==> config.mk <==
export PLATFORM = ihp-sg13g2
export DESIGN_NAME = core_pipeline_ctrl_flat
export DESIGN_NICKNAME = d
export VERILOG_FILES = /design/src/rtl/CSR_Typedefs.sv /design/src/rtl/core_pipeline_ctrl_if.sv /design/src/rtl/stall_prio_enc.sv /design/src/rtl/core_pipeline_ctrl.sv /design/src/flat_wrapper.sv
export SDC_FILE = /design/constraint.sdc
export NUM_CORES = 1
export LEC_CHECK = 0
export ABC_CLOCK_PERIOD_IN_PS = 800
export BUFFER_PORTS_ARGS = -buffer_cell sg13g2_buf_4
export CORE_MARGIN = 20
export CORE_UTILIZATION = 27
export CTS_CLUSTER_DIAMETER = 200
export CTS_CLUSTER_SIZE = 6
export DETAILED_ROUTE_END_ITERATION = 7
export PLACE_DENSITY = 0.8
export SLEW_MARGIN = 40
export SYNTH_ARGS = -nofsm -noshare
export SYNTH_HDL_FRONTEND = slang
export SYNTH_HIERARCHICAL = 1
export SYNTH_SLANG_ARGS = --single-unit
export TNS_END_PERCENT = 1
==> constraint.sdc <==
create_clock -name clk -period 0.8 [get_ports clk]
set_input_delay 0.16 -clock clk [delete_from_list [all_inputs] [get_ports clk]]
set_output_delay 0.16 -clock clk [all_outputs]
set_load 0.02 [all_outputs]
==> src/rtl/CSR_Typedefs.sv <==
// Shared CSR type package for the RV32I core.
// Also holds the pipeline controller FSM state type.
package CSR_Typedefs;

  typedef logic [11:0] csr_addr_t;
  typedef logic [31:0] csr_data_t;

  typedef enum logic [1:0] {
    RUN    = 2'd0,
    REFILL = 2'd1,
    WAIT   = 2'd2
  } pipe_ctrl_state_e;

endpackage

==> src/rtl/core_pipeline_ctrl_if.sv <==
// Control bundle between EX/ExceptionCtrl and the pipeline controller.
// master: controller side (drives stall/redirect/flush/WFI/retire).
interface core_pipeline_ctrl_if #(
  parameter int STALL_REQ_NUM = 1,
  parameter int PIPE_DEPTH    = 3
);
  localparam int SW = $clog2(STALL_REQ_NUM) + 1;

  logic [STALL_REQ_NUM-1:0] stall_req;
  logic                     inst_valid_ex;
  logic                     jump_en_ex;
  logic [31:0]              jump_addr_ex;
  logic                     exception_occurred;
  logic [31:0]              exception_jump_addr;
  logic                     wfi_ex;
  logic                     any_interrupt_come;

  logic                     stall_n;
  logic [SW-1:0]            stall_src;
  logic                     jump_en;
  logic [31:0]              jump_addr;
  logic [PIPE_DEPTH-1:0]    flush;
  logic                     hold_flag;
  logic                     clearing_pipeline;
  logic                     wait_for_interrupt;
  logic                     instruction_retire;
  logic [63:0]              retire_count;

  modport master (
    input  stall_req, inst_valid_ex, jump_en_ex, jump_addr_ex,
    input  exception_occurred, exception_jump_addr,
    input  wfi_ex, any_interrupt_come,
    output stall_n, stall_src, jump_en, jump_addr, flush,
    output hold_flag, clearing_pipeline, wait_for_interrupt,
    output instruction_retire, retire_count
  );

  modport slave (
    output stall_req, inst_valid_ex, jump_en_ex, jump_addr_ex,
    output exception_occurred, exception_jump_addr,
    output wfi_ex, any_interrupt_come,
    input  stall_n, stall_src, jump_en, jump_addr, flush,
    input  hold_flag, clearing_pipeline, wait_for_interrupt,
    input  instruction_retire, retire_count
  );
endinterface

==> src/rtl/stall_prio_enc.sv <==
// Priority encoder: {valid, index} of lowest-index set request.
// Ports: i_req (N requests), o_src (valid in MSB, index below).
module stall_prio_enc #(
  parameter  int N  = 1,
  localparam int SW = $clog2(N) + 1
) (
  input  logic [N-1:0]  i_req,
  output logic [SW-1:0] o_src
);

  always_comb begin
    o_src = '0;
    // Walk high to low so the lowest index wins.
    for (int i = N - 1; i >= 0; i--) begin
      if (i_req[i]) o_src = SW'(i) | (SW'(1) << (SW - 1));
    end
  end

endmodule

==> src/rtl/core_pipeline_ctrl.sv <==
// Pipeline controller: stall, redirect, flush, WFI, retire.
// Ports: clk, rst_n (async low), ctrl (core_pipeline_ctrl_if.master).
// Macro CORE_PIPE_CTRL_RETIRE_CNT_EN builds the 64-bit retire counter.
module core_pipeline_ctrl
  import CSR_Typedefs::*;
#(
  parameter int STALL_REQ_NUM = 1,
  parameter int PIPE_DEPTH    = 3
) (
  input logic                clk,
  input logic                rst_n,
  core_pipeline_ctrl_if.master ctrl
);

  localparam int CW = (PIPE_DEPTH > 2) ? $clog2(PIPE_DEPTH - 1) : 1;
  localparam logic [CW-1:0] RF_INIT = CW'(PIPE_DEPTH - 2);

  pipe_ctrl_state_e r_state;
  logic [CW-1:0]    r_rf_cnt;

  logic w_wait;
  logic w_stall_n;
  logic w_redir;
  logic w_wfi_go;
  logic w_retire;

  assign w_wait    = (r_state == WAIT);
  // In WAIT the pipe is held by hold_flag/flush, not by stall_n.
  assign w_stall_n = w_wait | ~(|ctrl.stall_req);
  assign w_redir   = w_stall_n &
                     (ctrl.exception_occurred | ctrl.jump_en_ex);
  assign w_wfi_go  = ctrl.wfi_ex & w_stall_n &
                     ~ctrl.any_interrupt_come &
                     ~ctrl.exception_occurred;
  assign w_retire  = ctrl.inst_valid_ex & w_stall_n &
                     ~ctrl.exception_occurred & ~w_wait;

  stall_prio_enc #(.N(STALL_REQ_NUM)) u_enc (
    .i_req (ctrl.stall_req),
    .o_src (ctrl.stall_src)
  );

  assign ctrl.stall_n   = w_stall_n;
  assign ctrl.jump_en   = w_redir;
  assign ctrl.jump_addr = ctrl.exception_occurred ?
                          ctrl.exception_jump_addr :
                          ctrl.jump_addr_ex;
  // EX is only cleared by a trap; younger stages on any redirect/WAIT.
  assign ctrl.flush = {
    w_redir & ctrl.exception_occurred,
    {(PIPE_DEPTH-1){w_redir | w_wait}}
  };
  assign ctrl.instruction_retire = w_retire;

  assign ctrl.hold_flag          = w_wait;
  assign ctrl.wait_for_interrupt = w_wait;
  assign ctrl.clearing_pipeline  = (r_state == REFILL);

  always_ff @(posedge clk or negedge rst_n) begin
    if (!rst_n) begin
      r_state  <= RUN;
      r_rf_cnt <= '0;
    end else begin
      case (r_state)
        RUN, REFILL: begin
          if (w_redir) begin
            r_state  <= REFILL;
            r_rf_cnt <= RF_INIT;
          end else if (w_wfi_go) begin
            r_state  <= WAIT;
            r_rf_cnt <= '0;
          end else if (r_state == REFILL && w_stall_n) begin
            // Leave on the cycle the count runs out.
            if (r_rf_cnt <= CW'(1)) begin
              r_state  <= RUN;
              r_rf_cnt <= '0;
            end else begin
              r_rf_cnt <= r_rf_cnt - CW'(1);
            end
          end
        end
        WAIT: begin
          if (ctrl.any_interrupt_come) r_state <= RUN;
        end
        default: begin
          r_state  <= RUN;
          r_rf_cnt <= '0;
        end
      endcase
    end
  end

`ifdef CORE_PIPE_CTRL_RETIRE_CNT_EN
  logic [63:0] r_retire_cnt;

  always_ff @(posedge clk or negedge rst_n) begin
    if (!rst_n)        r_retire_cnt <= '0;
    else if (w_retire) r_retire_cnt <= r_retire_cnt + 64'd1;
  end

  assign ctrl.retire_count = r_retire_cnt;
`else
  assign ctrl.retire_count = '0;
`endif

endmodule

==> src/flat_wrapper.sv <==
// flat-port wrapper written by rule: the top's interface ports become plain ports
module core_pipeline_ctrl_flat import CSR_Typedefs::*;
#(
  parameter int STALL_REQ_NUM = 1,
  parameter int PIPE_DEPTH    = 3
)
  (clk, rst_n, ctrl_stall_req, ctrl_inst_valid_ex, ctrl_jump_en_ex, ctrl_jump_addr_ex, ctrl_exception_occurred, ctrl_exception_jump_addr, ctrl_wfi_ex, ctrl_any_interrupt_come, ctrl_stall_n, ctrl_stall_src, ctrl_jump_en, ctrl_jump_addr, ctrl_flush, ctrl_hold_flag, ctrl_clearing_pipeline, ctrl_wait_for_interrupt, ctrl_instruction_retire, ctrl_retire_count);
  core_pipeline_ctrl_if #(.STALL_REQ_NUM(STALL_REQ_NUM), .PIPE_DEPTH(PIPE_DEPTH)) ctrl_i ();
  input logic clk;
  input logic rst_n;
  input wire logic [$bits(ctrl_i.stall_req)-1:0] ctrl_stall_req;
  input wire logic [$bits(ctrl_i.inst_valid_ex)-1:0] ctrl_inst_valid_ex;
  input wire logic [$bits(ctrl_i.jump_en_ex)-1:0] ctrl_jump_en_ex;
  input wire logic [$bits(ctrl_i.jump_addr_ex)-1:0] ctrl_jump_addr_ex;
  input wire logic [$bits(ctrl_i.exception_occurred)-1:0] ctrl_exception_occurred;
  input wire logic [$bits(ctrl_i.exception_jump_addr)-1:0] ctrl_exception_jump_addr;
  input wire logic [$bits(ctrl_i.wfi_ex)-1:0] ctrl_wfi_ex;
  input wire logic [$bits(ctrl_i.any_interrupt_come)-1:0] ctrl_any_interrupt_come;
  output wire logic [$bits(ctrl_i.stall_n)-1:0] ctrl_stall_n;
  output wire logic [$bits(ctrl_i.stall_src)-1:0] ctrl_stall_src;
  output wire logic [$bits(ctrl_i.jump_en)-1:0] ctrl_jump_en;
  output wire logic [$bits(ctrl_i.jump_addr)-1:0] ctrl_jump_addr;
  output wire logic [$bits(ctrl_i.flush)-1:0] ctrl_flush;
  output wire logic [$bits(ctrl_i.hold_flag)-1:0] ctrl_hold_flag;
  output wire logic [$bits(ctrl_i.clearing_pipeline)-1:0] ctrl_clearing_pipeline;
  output wire logic [$bits(ctrl_i.wait_for_interrupt)-1:0] ctrl_wait_for_interrupt;
  output wire logic [$bits(ctrl_i.instruction_retire)-1:0] ctrl_instruction_retire;
  output wire logic [$bits(ctrl_i.retire_count)-1:0] ctrl_retire_count;
  assign ctrl_i.stall_req = ctrl_stall_req;
  assign ctrl_i.inst_valid_ex = ctrl_inst_valid_ex;
  assign ctrl_i.jump_en_ex = ctrl_jump_en_ex;
  assign ctrl_i.jump_addr_ex = ctrl_jump_addr_ex;
  assign ctrl_i.exception_occurred = ctrl_exception_occurred;
  assign ctrl_i.exception_jump_addr = ctrl_exception_jump_addr;
  assign ctrl_i.wfi_ex = ctrl_wfi_ex;
  assign ctrl_i.any_interrupt_come = ctrl_any_interrupt_come;
  assign ctrl_stall_n = ctrl_i.stall_n;
  assign ctrl_stall_src = ctrl_i.stall_src;
  assign ctrl_jump_en = ctrl_i.jump_en;
  assign ctrl_jump_addr = ctrl_i.jump_addr;
  assign ctrl_flush = ctrl_i.flush;
  assign ctrl_hold_flag = ctrl_i.hold_flag;
  assign ctrl_clearing_pipeline = ctrl_i.clearing_pipeline;
  assign ctrl_wait_for_interrupt = ctrl_i.wait_for_interrupt;
  assign ctrl_instruction_retire = ctrl_i.instruction_retire;
  assign ctrl_retire_count = ctrl_i.retire_count;
  core_pipeline_ctrl #(.STALL_REQ_NUM(STALL_REQ_NUM), .PIPE_DEPTH(PIPE_DEPTH)) u_core (.clk(clk), .rst_n(rst_n), .ctrl(ctrl_i));
endmodule
Yosys cells after proc, flatten, opt, wreduce, memory -nomap -nowiden
Cells that the tools add are included.
Operators by class
  equal/unequal tests: 4
  mux-type cells: 7
  bitwise operators: 15
  reductions and logical operators: 4
Operators by type and width (count)
  two-way mux 32 bit: 1
  bitwise AND 1 bit: 8
  two-way mux 2 bit: 4
  inequality test 4 x 1 -> 1 bit (second input constant): 1
  inverter 1 bit: 4
  case mux 2 bit (2 select lines): 1
  OR 1 bit: 3
  equality test 2 x 1 -> 1 bit (second input constant): 1
  equality test 2 bit (second input constant): 1
  zero test 2 bit: 1
  inequality test 2 bit (second input constant): 1
  AND reduction 2 bit: 1
  OR reduction 2 bit: 1
  logical AND 1 bit: 1
  two-way mux 1 bit: 1
Storage, ports and cells
  flip-flop bits (word level): 2
  input bits: 72
  output and inout port bits: 106
  word-level logic and storage cells: 31

Logic depth before layout (Yosys ltp)
Gate-level depths: netlist of run 1.
  depth after elaboration: 8
  mapped depth: 4
  depth with buffers taken out: 3

Modules after synthesis
Netlist of run 1, hierarchy kept.
By module, submodules not included
  core_pipeline_ctrl: times used 1, cells each 121, area an instance 1506.0 um2, seq. area each 98.0 um2
  stall_prio_enc: times used 1, cells each 1, area an instance 7.3 um2, seq. area each 0.0 um2

Worst setup path before layout of run 1
Ideal clock, no wire load.
  path kind: input port to output port
  start: input ctrl_exception_occurred
  end: output ctrl_flush[1]
  arrival time: 650 ps
  data required time: 640 ps
  setup slack: -10 ps
  stages: 4
  path buffers: 2
  cell sequence: buf_16 -> nor2_2 -> o21ai_1 -> buf_1
On the way
  word-level cells in the longest chain between the ends: 3
RTL lines
  start, declared: RTL line flat_wrapper.sv:15  | input wire logic [$bits(ctrl_i.exception_occurred)-1:0] ctrl_exception_occurred;
  OR 1 bit: RTL line core_pipeline_ctrl.sv:31  | (ctrl.exception_occurred | ctrl.jump_en_ex);
  bitwise AND 1 bit: RTL line core_pipeline_ctrl.sv:30  | assign w_redir = w_stall_n &
  OR 1 bit: RTL line core_pipeline_ctrl.sv:51  | {(PIPE_DEPTH-1){w_redir | w_wait}}
  end, declared: RTL line flat_wrapper.sv:23  | output wire logic [$bits(ctrl_i.flush)-1:0] ctrl_flush;
No other way between the ends.

Worst setup path in the final report of run 1
  start: register u_core.r_state[0]
  end: output ctrl_flush[2]
On the way
  word-level cells in the longest chain between the ends: 4
RTL lines
  start, declared: RTL line core_pipeline_ctrl.sv:18  | pipe_ctrl_state_e r_state;
  start signal, assigned: RTL line core_pipeline_ctrl.sv:61  | r_state <= RUN;
  start signal, assigned: RTL line core_pipeline_ctrl.sv:67  | r_state <= REFILL;
  start signal, assigned: RTL line core_pipeline_ctrl.sv:70  | r_state <= WAIT;
  equality test 2 bit: RTL line core_pipeline_ctrl.sv:27  | assign w_wait = (r_state == WAIT);
  OR 1 bit: RTL line core_pipeline_ctrl.sv:29  | assign w_stall_n = w_wait | ~(|ctrl.stall_req);
  bitwise AND 1 bit: RTL line core_pipeline_ctrl.sv:30
  bitwise AND 1 bit: RTL line core_pipeline_ctrl.sv:50  | w_redir & ctrl.exception_occurred,
No other way between the ends.

==> results of run 1 <==
## placed cells by master, fill, tap and decap left out, drive strengths merged
| master | n |
|---|---|
| a21oi | 2 |
| and2 | 1 |
| and3 | 1 |
| buf | 132 |
| dfrbpq | 2 |
| inv | 1 |
| mux2 | 32 |
| nand2 | 2 |
| nand2b | 1 |
| nand3b | 1 |
| nor2 | 2 |
| nor2b | 3 |
| o21ai | 2 |
| tielo | 64 |
## cell families after synthesis
family	after synthesis
flops	2
mux	32
simple gates	11
other cells	1
buf+inv	72
compound gates	4
## cells in the mapped netlist, drive strengths merged
cell type	count	area share [%]
buf	71	44
mux2	32	39
nor2b	3	1.8
a21oi	2	1.2
dfrbpq	2	6.5
nand2	2	0.96
nor2	2	1.4
o21ai	2	1.2
and2	1	0.60
and3	1	0.84
inv	1	0.36
nand2b	1	0.96
nand3b	1	0.84
tielo	1	0.48
## timing repair
item | 4_1_cts | 5_1_grt
pin swaps | 2 | 1
setup endpoints to repair | 32 | 34
gates resized for setup | 7 | 4
setup buffers | 4 | 1
## final timing paths
| path | startpoint | end | slack [ps] | depth (start not counted) |
|---|---|---|---|---|
| min in group asynchronous | rst_n | u_core/r_state[0]$_DFFE_PN0P_ | 180 | 1 |
| hold reg to reg | u_core/r_state[1]$_DFFE_PN0P_ | u_core/r_state[0]$_DFFE_PN0P_ | 290 | 1 |
| setup reg to reg | u_core/r_state[0]$_DFFE_PN0P_ | u_core/r_state[1]$_DFFE_PN0P_ | 140 | 4 |
| hold / removal | ctrl_any_interrupt_come | u_core/r_state[1]$_DFFE_PN0P_ | 130 | 2 |
| max in group asynchronous | rst_n | u_core/r_state[1]$_DFFE_PN0P_ | 600 | 1 |
| setup / recovery | u_core/r_state[0]$_DFFE_PN0P_ | ctrl_flush[2] | -80 | 4 |
## critical path, stage by stage (launching register included)
cell      delay, ps
dfrbpq_1        180
nand2b_2        150
nand2_2          50
and2_2          110
buf_8            80
## layer usage
metal / routed length [µm] / up-vias / global-route usage (%)
Metal4: 2 / 0 / 0
Metal3: 2847 / 2 / 10.34
Metal2: 4564 / 368 / 21.07
Metal1: - / 520 / -
Metal5: 0 / - / 0
## through the flow
stage | power [mW] | setup WS [ps] | area, µm² | std cells | util [%]
finish | 1.122 | -76.32 | 3266 | 246 | 61.12
global route | 1.182 | -121.4 | 3266 | 246 | 61.12
floorplan | 0.5898 | -4.875 | 1972 | 185 | -
detailed placement | 0.9101 | -48.94 | 3121 | 238 | 58.40
CTS | 1.102 | -59.86 | 3237 | 245 | 60.58
global placement | 0.9039 | -34.54 | 3121 | 238 | 58.40
## cell type report
type	instances	share of cell area, %
clock buffers	3	1.333
flip-flops and latches	2	3.000
repair buffers	129	58.56
multi-input cells	47	22.67
tie cells	64	14.22
inverters	1	0.2222
## power by group
part	internal, mW	switching, mW
registers	0.142	0.00262
clock network	0.136	0.0394
logic	0.436	0.366
==> flow_results.xml, run 1 <==
<?xml version="1.0" encoding="UTF-8"?>
<metrics>
  <group name="detailed_routing">
    <metric name="first_iter_violations" unit="">19</metric>
    <metric name="drtAntennaViolNets" unit="">0</metric>
    <metric name="route.detailed.wl_per_inst" unit="µm">30.14</metric>
    <metric name="route.detailed.vias_per_inst" unit="">3.618</metric>
    <metric name="detail_route.drc_violations" unit="">0</metric>
    <metric name="detailed_route_wire_length" unit="µm">7414</metric>
    <metric name="via_count" unit="">890</metric>
    <metric name="drt-pass1-iter-count" unit="">4</metric>
  </group>
  <group name="power">
    <metric name="power_density" unit="nW/µm²">343.6</metric>
    <metric name="power.leakage" unit="nW">165.9</metric>
    <metric name="vdd_ir_drop_max" unit="mV">1.315</metric>
  </group>
  <group name="hold_path">
    <metric name="type_of_the_tightest_min_delay_check" unit="">input pin to flop</metric>
  </group>
  <group name="timing">
    <metric name="holdWs" unit="ps">133.3</metric>
    <metric name="timing.final.crit_share" unit="%">109.5</metric>
    <metric name="fin_setup_tns" unit="ps">-482.5</metric>
    <metric name="max_slew.worst_pin.slew" unit="ps">127.4</metric>
    <metric name="timing.final.hold_violations" unit="">0</metric>
    <metric name="report.final.slew_viol_count" unit="">0</metric>
    <metric name="setup_ws" unit="ps">-76.32</metric>
    <metric name="maxClockFrequency" unit="MHz">1141</metric>
    <metric name="fin_worst_skew" unit="ps">1.662</metric>
    <metric name="unrepaired_setup_endpoints_after_global_routing" unit="">true</metric>
    <metric name="final-setup-viol-count" unit="">9</metric>
    <metric name="drv_fanout" unit="">0</metric>
    <metric name="finalCriticalPeriod" unit="ps">876.3</metric>
    <metric name="max-slew-margin-rel" unit="%">94.92</metric>
  </group>
  <group name="clock_tree">
    <metric name="tritoncts.num_buffers" unit="">3</metric>
    <metric name="cts-hold-fix-buffers" unit="">0</metric>
    <metric name="clkTransAtPathRegs" unit="ps">20</metric>
    <metric name="cts.htree.levels" unit="">1</metric>
    <metric name="insertion_delay" unit="ps">150</metric>
    <metric name="clockRootBuffer" unit="">buf_4</metric>
    <metric name="deepest_clock_path_buffer_count" unit="">2</metric>
    <metric name="clock_sinks" unit="">2</metric>
    <metric name="cts_tree" unit="">done</metric>
  </group>
  <group name="synth">
    <metric name="area_fraction_in_compound_gates_after_synthesis" unit="%">2.398</metric>
    <metric name="ys_ff_latch" unit="">2</metric>
    <metric name="synth_comb_area_leader" unit="">buffers and inverters</metric>
    <metric name="synth-warning-count" unit="">5</metric>
    <metric name="synth.yosys.seq_area_share" unit="%">6.475</metric>
    <metric name="xor_xnor_portion_of_the_synthesized_cell_area" unit="%">0</metric>
    <metric name="synthesis.area" unit="µm²">1513</metric>
    <metric name="number_of_different_library_cells_in_the_post_synthesis_netlist" unit="">16</metric>
    <metric name="synthesis.area_per_instance" unit="µm²">12.40</metric>
    <metric name="syn-instance-count" unit="">122</metric>
    <metric name="synth_simple_gate_area_share" unit="%">7.434</metric>
    <metric name="yosys-mux-area-fraction" unit="%">38.73</metric>
  </group>
  <group name="run_status">
    <metric name="result_of_the_run" unit="">finished with violations</metric>
    <metric name="failed_checks" unit="">negative setup slack</metric>
  </group>
  <group name="finish">
    <metric name="post_route_cells_drive_above_1_share" unit="%">54.07</metric>
    <metric name="largest_register_ffs" unit="">2</metric>
    <metric name="sequential_area" unit="µm²">97.98</metric>
    <metric name="num_antenna_cells" unit="">0</metric>
    <metric name="multi_input_area" unit="µm²">740.3</metric>
    <metric name="fillers" unit="">292</metric>
    <metric name="fin_nets" unit="">320</metric>
    <metric name="largest_register" unit="">u_core/r_state</metric>
    <metric name="largestRegisters" unit="">u_core/r_state (2)</metric>
    <metric name="area_growth_syn_to_fin" unit="%">115.8</metric>
  </group>
  <group name="job">
    <metric name="max_cap_violations" unit="">0</metric>
  </group>
  <group name="placement">
    <metric name="place_congestion" unit="">0.6344</metric>
    <metric name="io_buffer_count" unit="">113</metric>
    <metric name="place_hpwl" unit="µm">6864</metric>
  </group>
  <group name="setup_path">
    <metric name="critPathCaptureType" unit="">output port</metric>
    <metric name="crit_required" unit="ps">640</metric>
    <metric name="critical_path.max_fanout" unit="">6</metric>
    <metric name="arrival_time_reported_for_the_critical_path_endpoint" unit="ps">720</metric>
    <metric name="worst_setup_path_start_kind" unit="">flop</metric>
    <metric name="critical_path_type" unit="">flop to output port</metric>
  </group>
  <group name="floorplan">
    <metric name="floorplan.initialDensity" unit="%">28.32</metric>
    <metric name="number_of_top_level_pins" unit="">178</metric>
    <metric name="fp-row-count" unit="">19</metric>
    <metric name="die-area" unit="µm²">13190</metric>
    <metric name="die-height" unit="µm">114.9</metric>
    <metric name="n_tap_cell" unit="">0</metric>
    <metric name="coreArea" unit="µm²">5343</metric>
    <metric name="die_w" unit="µm">114.9</metric>
  </group>
  <group name="grt">
    <metric name="grt_remaining_overflow" unit="">0</metric>
    <metric name="first_global_vias" unit="">1018</metric>
    <metric name="antenna_found_initial" unit="">0</metric>
    <metric name="grt_pass1_wl" unit="µm">9720</metric>
    <metric name="grt_max_degree" unit="">8</metric>
    <metric name="global_route.usage.total" unit="%">7.512</metric>
  </group>
</metrics>
(Power assumes the default switching activity.)
==> run 2, diff against run 1 <==
--- a/config.mk
+++ b/config.mk
@@ -13,6 +13,7 @@
 export CTS_CLUSTER_SIZE = 6
 export DETAILED_ROUTE_END_ITERATION = 7
 export PLACE_DENSITY = 0.8
+export RECOVER_POWER = 100
 export SLEW_MARGIN = 40
 export SYNTH_ARGS = -nofsm -noshare
 export SYNTH_HDL_FRONTEND = slang
==> flow_results.xml, run 2 (synthesis gave the netlist of run 1 again) <==
<?xml version="1.0" encoding="UTF-8"?>
<metrics>
  <group name="clock_tree">
    <metric name="cts.htree.levels" unit="">1</metric>
    <metric name="insertion_delay" unit="ps">150</metric>
    <metric name="cts-hold-fix-buffers" unit="">0</metric>
    <metric name="clockRootBuffer" unit="">buf_4</metric>
    <metric name="cts_tree" unit="">done</metric>
    <metric name="clkTransAtPathRegs" unit="ps">20</metric>
    <metric name="tritoncts.num_buffers" unit="">3</metric>
    <metric name="deepest_clock_path_buffer_count" unit="">2</metric>
    <metric name="clock_sinks" unit="">2</metric>
  </group>
  <group name="placement">
    <metric name="place_congestion" unit="">0.6344</metric>
    <metric name="dpl_worst_slack" unit="ps">-48.94</metric>
    <metric name="dpl_cell_area" unit="µm²">3121</metric>
    <metric name="place_hpwl" unit="µm">6864</metric>
    <metric name="placed_cells" unit="">238</metric>
    <metric name="io_buffer_count" unit="">113</metric>
  </group>
  <group name="floorplan">
    <metric name="die-height" unit="µm">114.9</metric>
    <metric name="n_tap_cell" unit="">0</metric>
    <metric name="floorplan.initialDensity" unit="%">28.32</metric>
    <metric name="die_w" unit="µm">114.9</metric>
    <metric name="fp-row-count" unit="">19</metric>
    <metric name="coreArea" unit="µm²">5343</metric>
    <metric name="number_of_top_level_pins" unit="">178</metric>
    <metric name="die-area" unit="µm²">13190</metric>
  </group>
  <group name="detailed_routing">
    <metric name="first_iter_violations" unit="">17</metric>
    <metric name="via_count" unit="">888</metric>
    <metric name="detail_route.drc_violations" unit="">0</metric>
    <metric name="route.detailed.vias_per_inst" unit="">3.610</metric>
    <metric name="route.detailed.wl_per_inst" unit="µm">30.16</metric>
    <metric name="drt-pass1-iter-count" unit="">4</metric>
    <metric name="detailed_route_wire_length" unit="µm">7419</metric>
    <metric name="drtAntennaViolNets" unit="">0</metric>
    <metric name="metal4_length" unit="µm">2</metric>
    <metric name="wirelength_metal2" unit="µm">4572</metric>
    <metric name="metal3WireLength" unit="µm">2844</metric>
  </group>
  <group name="job">
    <metric name="max_cap_violations" unit="">0</metric>
  </group>
  <group name="finish">
    <metric name="area_growth_syn_to_fin" unit="%">114.9</metric>
    <metric name="final_common_cell" unit="">buf_4</metric>
    <metric name="largest_register" unit="">u_core/r_state</metric>
    <metric name="num_antenna_cells" unit="">0</metric>
    <metric name="post_route_cells_drive_above_1_share" unit="%">53.25</metric>
    <metric name="mostFrequentLayoutCells" unit="">buf_4, tielo, mux2_1</metric>
    <metric name="final_cell_area" unit="µm²">3251</metric>
    <metric name="largestRegisters" unit="">u_core/r_state (2)</metric>
    <metric name="post_layout_nonfiller_instances" unit="">246</metric>
    <metric name="largest_register_ffs" unit="">2</metric>
    <metric name="fin_nets" unit="">320</metric>
    <metric name="fillers" unit="">293</metric>
  </group>
  <group name="hold_path">
    <metric name="type_of_the_tightest_min_delay_check" unit="">input pin to flop</metric>
  </group>
  <group name="timing">
    <metric name="timing.final.hold_violations" unit="">0</metric>
    <metric name="finalCriticalPeriod" unit="ps">875.2</metric>
    <metric name="max_slew.worst_pin.slew" unit="ps">127.4</metric>
    <metric name="maxClockFrequency" unit="MHz">1143</metric>
    <metric name="unrepaired_setup_endpoints_after_global_routing" unit="">true</metric>
    <metric name="max-slew-margin-rel" unit="%">94.92</metric>
    <metric name="drv_fanout" unit="">0</metric>
    <metric name="setup_ws" unit="ps">-75.21</metric>
    <metric name="timing.final.crit_share" unit="%">109.4</metric>
    <metric name="holdWs" unit="ps">133.3</metric>
    <metric name="fin_worst_skew" unit="ps">1.662</metric>
    <metric name="final-setup-viol-count" unit="">9</metric>
    <metric name="fin_setup_tns" unit="ps">-468.6</metric>
    <metric name="report.final.slew_viol_count" unit="">0</metric>
  </group>
  <group name="grt">
    <metric name="first_global_vias" unit="">1018</metric>
    <metric name="grt_max_degree" unit="">8</metric>
    <metric name="antenna_found_initial" unit="">0</metric>
    <metric name="global_route.usage.total" unit="%">7.512</metric>
    <metric name="grt_pass1_wl" unit="µm">9720</metric>
    <metric name="grt_remaining_overflow" unit="">0</metric>
  </group>
  <group name="setup_path">
    <metric name="critical_path.max_fanout" unit="">6</metric>
    <metric name="crit_required" unit="ps">640</metric>
    <metric name="arrival_time_reported_for_the_critical_path_endpoint" unit="ps">720</metric>
    <metric name="cpPeakStageDelay" unit="ps">180</metric>
    <metric name="crit_path_cell_trace" unit="">nand2b_2, nand2_2, and2_2, buf_8</metric>
    <metric name="critical_path_type" unit="">flop to output port</metric>
    <metric name="crit_slowest_cell" unit="">dfrbpq_1</metric>
    <metric name="worst_setup_path_start_kind" unit="">flop</metric>
    <metric name="critPathCaptureType" unit="">output port</metric>
  </group>
  <group name="power">
    <metric name="power_density" unit="nW/µm²">344.1</metric>
    <metric name="vdd_ir_drop_max" unit="mV">1.315</metric>
    <metric name="power.leakage" unit="nW">166.3</metric>
  </group>
  <group name="run_status">
    <metric name="failed_checks" unit="">negative setup slack</metric>
    <metric name="result_of_the_run" unit="">finished with violations</metric>
  </group>
</metrics>
==> run 2: final cells by class <==
cell class                      instances  area, µm²  share of cell area, %
Tie cell                               64      464.5                  14.29
Inverter                                1      7.258                 0.2232
Sequential cell                         2      97.98                  3.013
Multi-Input combinational cell         47      740.3                  22.77
Timing Repair Buffer                  129       1898                  58.37
Clock buffer                            3      43.55                  1.339
==> run 2: stage by stage <==
stage | power, mW | utilization [%]
5_1_grt | 1.178 | 60.85
6_report | 1.119 | 60.85
3_3_place_gp | 0.9039 | 58.40
3_5_place_dp | 0.9101 | 58.40
4_1_cts | 1.102 | 60.58
2_1_floorplan | 0.5898 | -
==> run 2: worst max-delay path, delay by kind of cell, from the launching register on <==
family	cells	cell delay (ps)
and+or+nand+nor	3	310
DFF	1	180
buffers and inverters	1	80
==> run 2: power by group <==
group | switching [mW] | internal, mW | total (mW)
Combinational | 0.366 | 0.433 | 0.799
Clock | 0.0394 | 0.136 | 0.175
Sequential | 0.00262 | 0.142 | 0.144
Total | 0.408 | 0.711 | 1.12
==> run 2: path summary, 6_finish.rpt <==
check	startpoint	end	slack, ps	cells past startpoint
max	u_core/r_state[0]$_DFFE_PN0P_	ctrl_flush[2]	-80	4
min	ctrl_any_interrupt_come	u_core/r_state[1]$_DFFE_PN0P_	130	2
max reg2reg	u_core/r_state[0]$_DFFE_PN0P_	u_core/r_state[1]$_DFFE_PN0P_	140	4
min reg2reg	u_core/r_state[1]$_DFFE_PN0P_	u_core/r_state[0]$_DFFE_PN0P_	290	1
max in group asynchronous	rst_n	u_core/r_state[1]$_DFFE_PN0P_	580	1
min in group asynchronous	rst_n	u_core/r_state[0]$_DFFE_PN0P_	200	1
==> run 2: repair_timing <==
| item | CTS | global route |
|---|---|---|
| pin swaps | 2 | 1 |
| setup endpoints to repair | 32 | 34 |
| setup buffers | 4 | 1 |
| gates resized for setup | 7 | 4 |
==> run 2: routing by layer <==
layer	global-route usage (%)	share of wire, %
Metal4	0	0.027
Metal2	21.07	62
Metal3	10.34	38
Metal5	0	0
==> run 3, diff against run 2 <==
--- a/config.mk
+++ b/config.mk
@@ -5,6 +5,7 @@
 export SDC_FILE = /design/constraint.sdc
 export NUM_CORES = 1
 export LEC_CHECK = 0
+export ABC_AREA = 1
 export ABC_CLOCK_PERIOD_IN_PS = 800
 export BUFFER_PORTS_ARGS = -buffer_cell sg13g2_buf_4
 export CORE_MARGIN = 20
@@ -12,9 +13,8 @@
 export CTS_CLUSTER_DIAMETER = 200
 export CTS_CLUSTER_SIZE = 6
 export DETAILED_ROUTE_END_ITERATION = 7
-export PLACE_DENSITY = 0.8
+export PLACE_DENSITY = 0.79
 export RECOVER_POWER = 100
-export SLEW_MARGIN = 40
 export SYNTH_ARGS = -nofsm -noshare
 export SYNTH_HDL_FRONTEND = slang
 export SYNTH_HIERARCHICAL = 1
==> flow_results.xml, run 3 <==
<?xml version="1.0" encoding="UTF-8"?>
<metrics>
  <group name="synth">
    <metric name="synth_largest_type_area_fraction" unit="%">35.38</metric>
    <metric name="number_of_different_library_cells_in_the_post_synthesis_netlist" unit="">18</metric>
    <metric name="syn-instance-count" unit="">127</metric>
    <metric name="synthMostInstantiatedCell" unit="">buf_1</metric>
    <metric name="synthesis.area" unit="µm²">1539</metric>
    <metric name="synth_area_leaders" unit="">mux2_1, buf_1, buf_16</metric>
    <metric name="ys_ff_latch" unit="">2</metric>
    <metric name="synth-warning-count" unit="">5</metric>
    <metric name="synthDominantAreaCellType" unit="">mux2_1</metric>
    <metric name="synthesis.area_per_instance" unit="µm²">12.12</metric>
    <metric name="synth.yosys.seq_area_share" unit="%">6.368</metric>
    <metric name="synth.top_cells.by_count" unit="">buf_1, mux2_1, inv_1</metric>
    <metric name="ys_dominant_reg_cell" unit="">dfrbpq_1</metric>
  </group>
  <group name="grt">
    <metric name="grt_remaining_overflow" unit="">0</metric>
    <metric name="grt_max_degree" unit="">9</metric>
    <metric name="global_route.usage.total" unit="%">7.698</metric>
    <metric name="grt_pass1_wl" unit="µm">10560</metric>
    <metric name="first_global_vias" unit="">1070</metric>
    <metric name="antenna_found_initial" unit="">0</metric>
  </group>
  <group name="timing">
    <metric name="finalCriticalPeriod" unit="ps">874.2</metric>
    <metric name="fin_worst_skew" unit="ps">0.06006</metric>
    <metric name="maxClockFrequency" unit="MHz">1144</metric>
    <metric name="setup_ws" unit="ps">-74.19</metric>
    <metric name="max-slew-margin-rel" unit="%">95.30</metric>
    <metric name="unrepaired_setup_endpoints_after_global_routing" unit="">true</metric>
    <metric name="final-setup-viol-count" unit="">7</metric>
    <metric name="fin_setup_tns" unit="ps">-314.7</metric>
    <metric name="report.final.slew_viol_count" unit="">0</metric>
    <metric name="timing.final.crit_share" unit="%">109.3</metric>
    <metric name="timing.final.hold_violations" unit="">0</metric>
    <metric name="max_slew.worst_pin.slew" unit="ps">117.8</metric>
    <metric name="drv_fanout" unit="">0</metric>
  </group>
  <group name="floorplan">
    <metric name="number_of_top_level_pins" unit="">178</metric>
    <metric name="floorplan.initialDensity" unit="%">28.61</metric>
    <metric name="die-height" unit="µm">115.5</metric>
    <metric name="die-area" unit="µm²">13340</metric>
    <metric name="coreArea" unit="µm²">5378</metric>
    <metric name="die_w" unit="µm">115.5</metric>
    <metric name="n_tap_cell" unit="">0</metric>
    <metric name="fp-row-count" unit="">19</metric>
  </group>
  <group name="setup_path">
    <metric name="critical_path_type" unit="">flop to output port</metric>
    <metric name="reg2reg_depth" unit="">8</metric>
    <metric name="r2r-start" unit="">u_core/r_state[0]$_DFFE_PN0P_</metric>
    <metric name="capture_instance_of_the_worst_register_to_register_path" unit="">u_core/r_state[0]$_DFFE_PN0P_</metric>
    <metric name="crit_required" unit="ps">640</metric>
    <metric name="critical_path.max_fanout" unit="">4</metric>
    <metric name="worst_setup_path_start_kind" unit="">flop</metric>
    <metric name="ff2ff_setup_slack" unit="ps">-10</metric>
    <metric name="arrival_time_reported_for_the_critical_path_endpoint" unit="ps">710</metric>
    <metric name="critPathCaptureType" unit="">output port</metric>
  </group>
  <group name="detailed_routing">
    <metric name="route.detailed.wl_per_inst" unit="µm">30.55</metric>
    <metric name="detailed_route_wire_length" unit="µm">7698</metric>
    <metric name="first_iter_violations" unit="">42</metric>
    <metric name="drt-pass1-iter-count" unit="">4</metric>
    <metric name="via_count" unit="">945</metric>
    <metric name="detail_route.drc_violations" unit="">0</metric>
    <metric name="drtAntennaViolNets" unit="">0</metric>
    <metric name="route.detailed.vias_per_inst" unit="">3.750</metric>
  </group>
  <group name="placement">
    <metric name="place_hpwl" unit="µm">7206</metric>
    <metric name="place_congestion" unit="">0.6562</metric>
    <metric name="dpl_cell_area" unit="µm²">3141</metric>
    <metric name="io_buffer_count" unit="">113</metric>
    <metric name="placed_cells" unit="">244</metric>
  </group>
  <group name="clock_tree">
    <metric name="cts_tree" unit="">done</metric>
    <metric name="clock_sinks" unit="">2</metric>
    <metric name="insertion_delay" unit="ps">150</metric>
    <metric name="tritoncts.num_buffers" unit="">3</metric>
    <metric name="clkTransAtPathRegs" unit="ps">20</metric>
    <metric name="clockRootBuffer" unit="">buf_4</metric>
    <metric name="deepest_clock_path_buffer_count" unit="">2</metric>
    <metric name="cts.htree.levels" unit="">1</metric>
    <metric name="cts-hold-fix-buffers" unit="">0</metric>
  </group>
  <group name="finish">
    <metric name="fin_nets" unit="">326</metric>
    <metric name="largestRegisters" unit="">u_core/r_state (2)</metric>
    <metric name="fin_util" unit="%">60.70</metric>
    <metric name="num_antenna_cells" unit="">0</metric>
    <metric name="post_layout_nonfiller_instances" unit="">252</metric>
    <metric name="mostFrequentLayoutCells" unit="">buf_4, tielo, mux2_1</metric>
    <metric name="final_cell_area" unit="µm²">3264</metric>
    <metric name="largest_register" unit="">u_core/r_state</metric>
    <metric name="final_common_cell" unit="">buf_4</metric>
    <metric name="largest_register_ffs" unit="">2</metric>
    <metric name="fillers" unit="">310</metric>
    <metric name="post_route_cells_drive_above_1_share" unit="%">50.79</metric>
    <metric name="area_growth_syn_to_fin" unit="%">112.1</metric>
  </group>
  <group name="power">
    <metric name="power_density" unit="nW/µm²">338.9</metric>
    <metric name="vdd_ir_drop_max" unit="mV">5.023</metric>
    <metric name="design_power_total" unit="mW">1.106</metric>
    <metric name="power.leakage" unit="nW">164.5</metric>
  </group>
  <group name="hold_path">
    <metric name="holdCritStartpoint" unit="">ctrl_stall_req</metric>
    <metric name="holdPathStages" unit="">3</metric>
    <metric name="type_of_the_tightest_min_delay_check" unit="">input pin to flop</metric>
    <metric name="hold-path-endpoint" unit="">u_core/r_state[0]$_DFFE_PN0P_</metric>
  </group>
  <group name="run_status">
    <metric name="failed_checks" unit="">negative setup slack</metric>
    <metric name="result_of_the_run" unit="">finished with violations</metric>
  </group>
  <group name="job">
    <metric name="max_cap_violations" unit="">0</metric>
  </group>
</metrics>
-- run 3: cell count changes in the layout (fill, tap and decap cells not counted), moves of 2 or more --
cell,previous run,this run
nand2_2,1,3
nor2b_1,3,0
nand2_1,1,3
o21ai_1,2,0
inv_2,1,3
buf_4,108,101
nor3_2,0,2
buf_1,10,17
inv_1,0,3
-- run 3: worst max-delay path by stage --
| stage | slack, ps | end | cells past startpoint | start |
|---|---|---|---|---|
| floorplan | 10 | ctrl_flush[1] | 6 | u_core/r_state[0]$_DFFE_PN0P_ |
| global route | -120 | ctrl_flush[1] | 6 | u_core/r_state[0]$_DFFE_PN0P_ |
| finish | -70 | ctrl_flush[1] | 6 | u_core/r_state[0]$_DFFE_PN0P_ |
| detailed placement | -230 | ctrl_jump_addr[11] | 5 | ctrl_exception_occurred |
| global placement | -40 | ctrl_jump_addr[0] | 5 | ctrl_exception_occurred |
| CTS | -60 | ctrl_jump_en | 6 | u_core/r_state[0]$_DFFE_PN0P_ |
-- run 3: layout make-up --
cell class	instances	area (µm²)	area share, %
inverters	6	38.10	1.167
tie cells	64	464.5	14.23
clock buffers	3	43.55	1.334
flip-flops and latches	2	99.79	3.057
repair buffers	130	1876	57.48
multi-input cells	47	742.1	22.73
-- run 3: timing repair --
item                                    in CTS  in global routing
pin swaps                                    1                  0
setup buffers                                3                  2
gates resized for setup                     11                  4
endpoints found under the setup margin      30                 25
-- run 3: metrics by stage --
stage                     hold WS [ps]  setup WS, ps
after floorplan                  257.0         14.92
after global placement           287.9        -35.07
after detailed placement         289.6        -227.4
after CTS                        181.5        -58.71
after global routing             219.9        -117.8
final                            210.7        -74.19
-- run 3: critical path, stage by stage, from the launching register on --
cell      delay (ps)
dfrbpq_1         190
inv_2             40
nand2_2           60
nand2_2           60
nand2b_2          50
nand2_2           80
buf_8            100
-- run 3: logic make-up after synthesis --
logic type | after synthesis | synth area share (%)
buffers and inverters | 77 | 45.64
muxes | 32 | 37.97
and+or+nand+nor | 13 | 8.373
AOI/OAI and AO/OA | 2 | 1.179
DFF | 2 | 6.368
other | 1 | 0.4717
-- run 3: layer usage --
layer   vias to the layer above  GRT usage, %  wire [µm]
Metal1                      531             -          -
Metal2                      410         20.53       4485
Metal3                        4         11.44       3202
Metal5                        -             0          0
Metal4                        0             0         10
-- run 3: power by group --
part           internal (mW)  total (mW)  switching (mW)
sequential             0.141       0.143         0.00236
clock                  0.135       0.173          0.0378
combinational          0.422       0.789           0.367
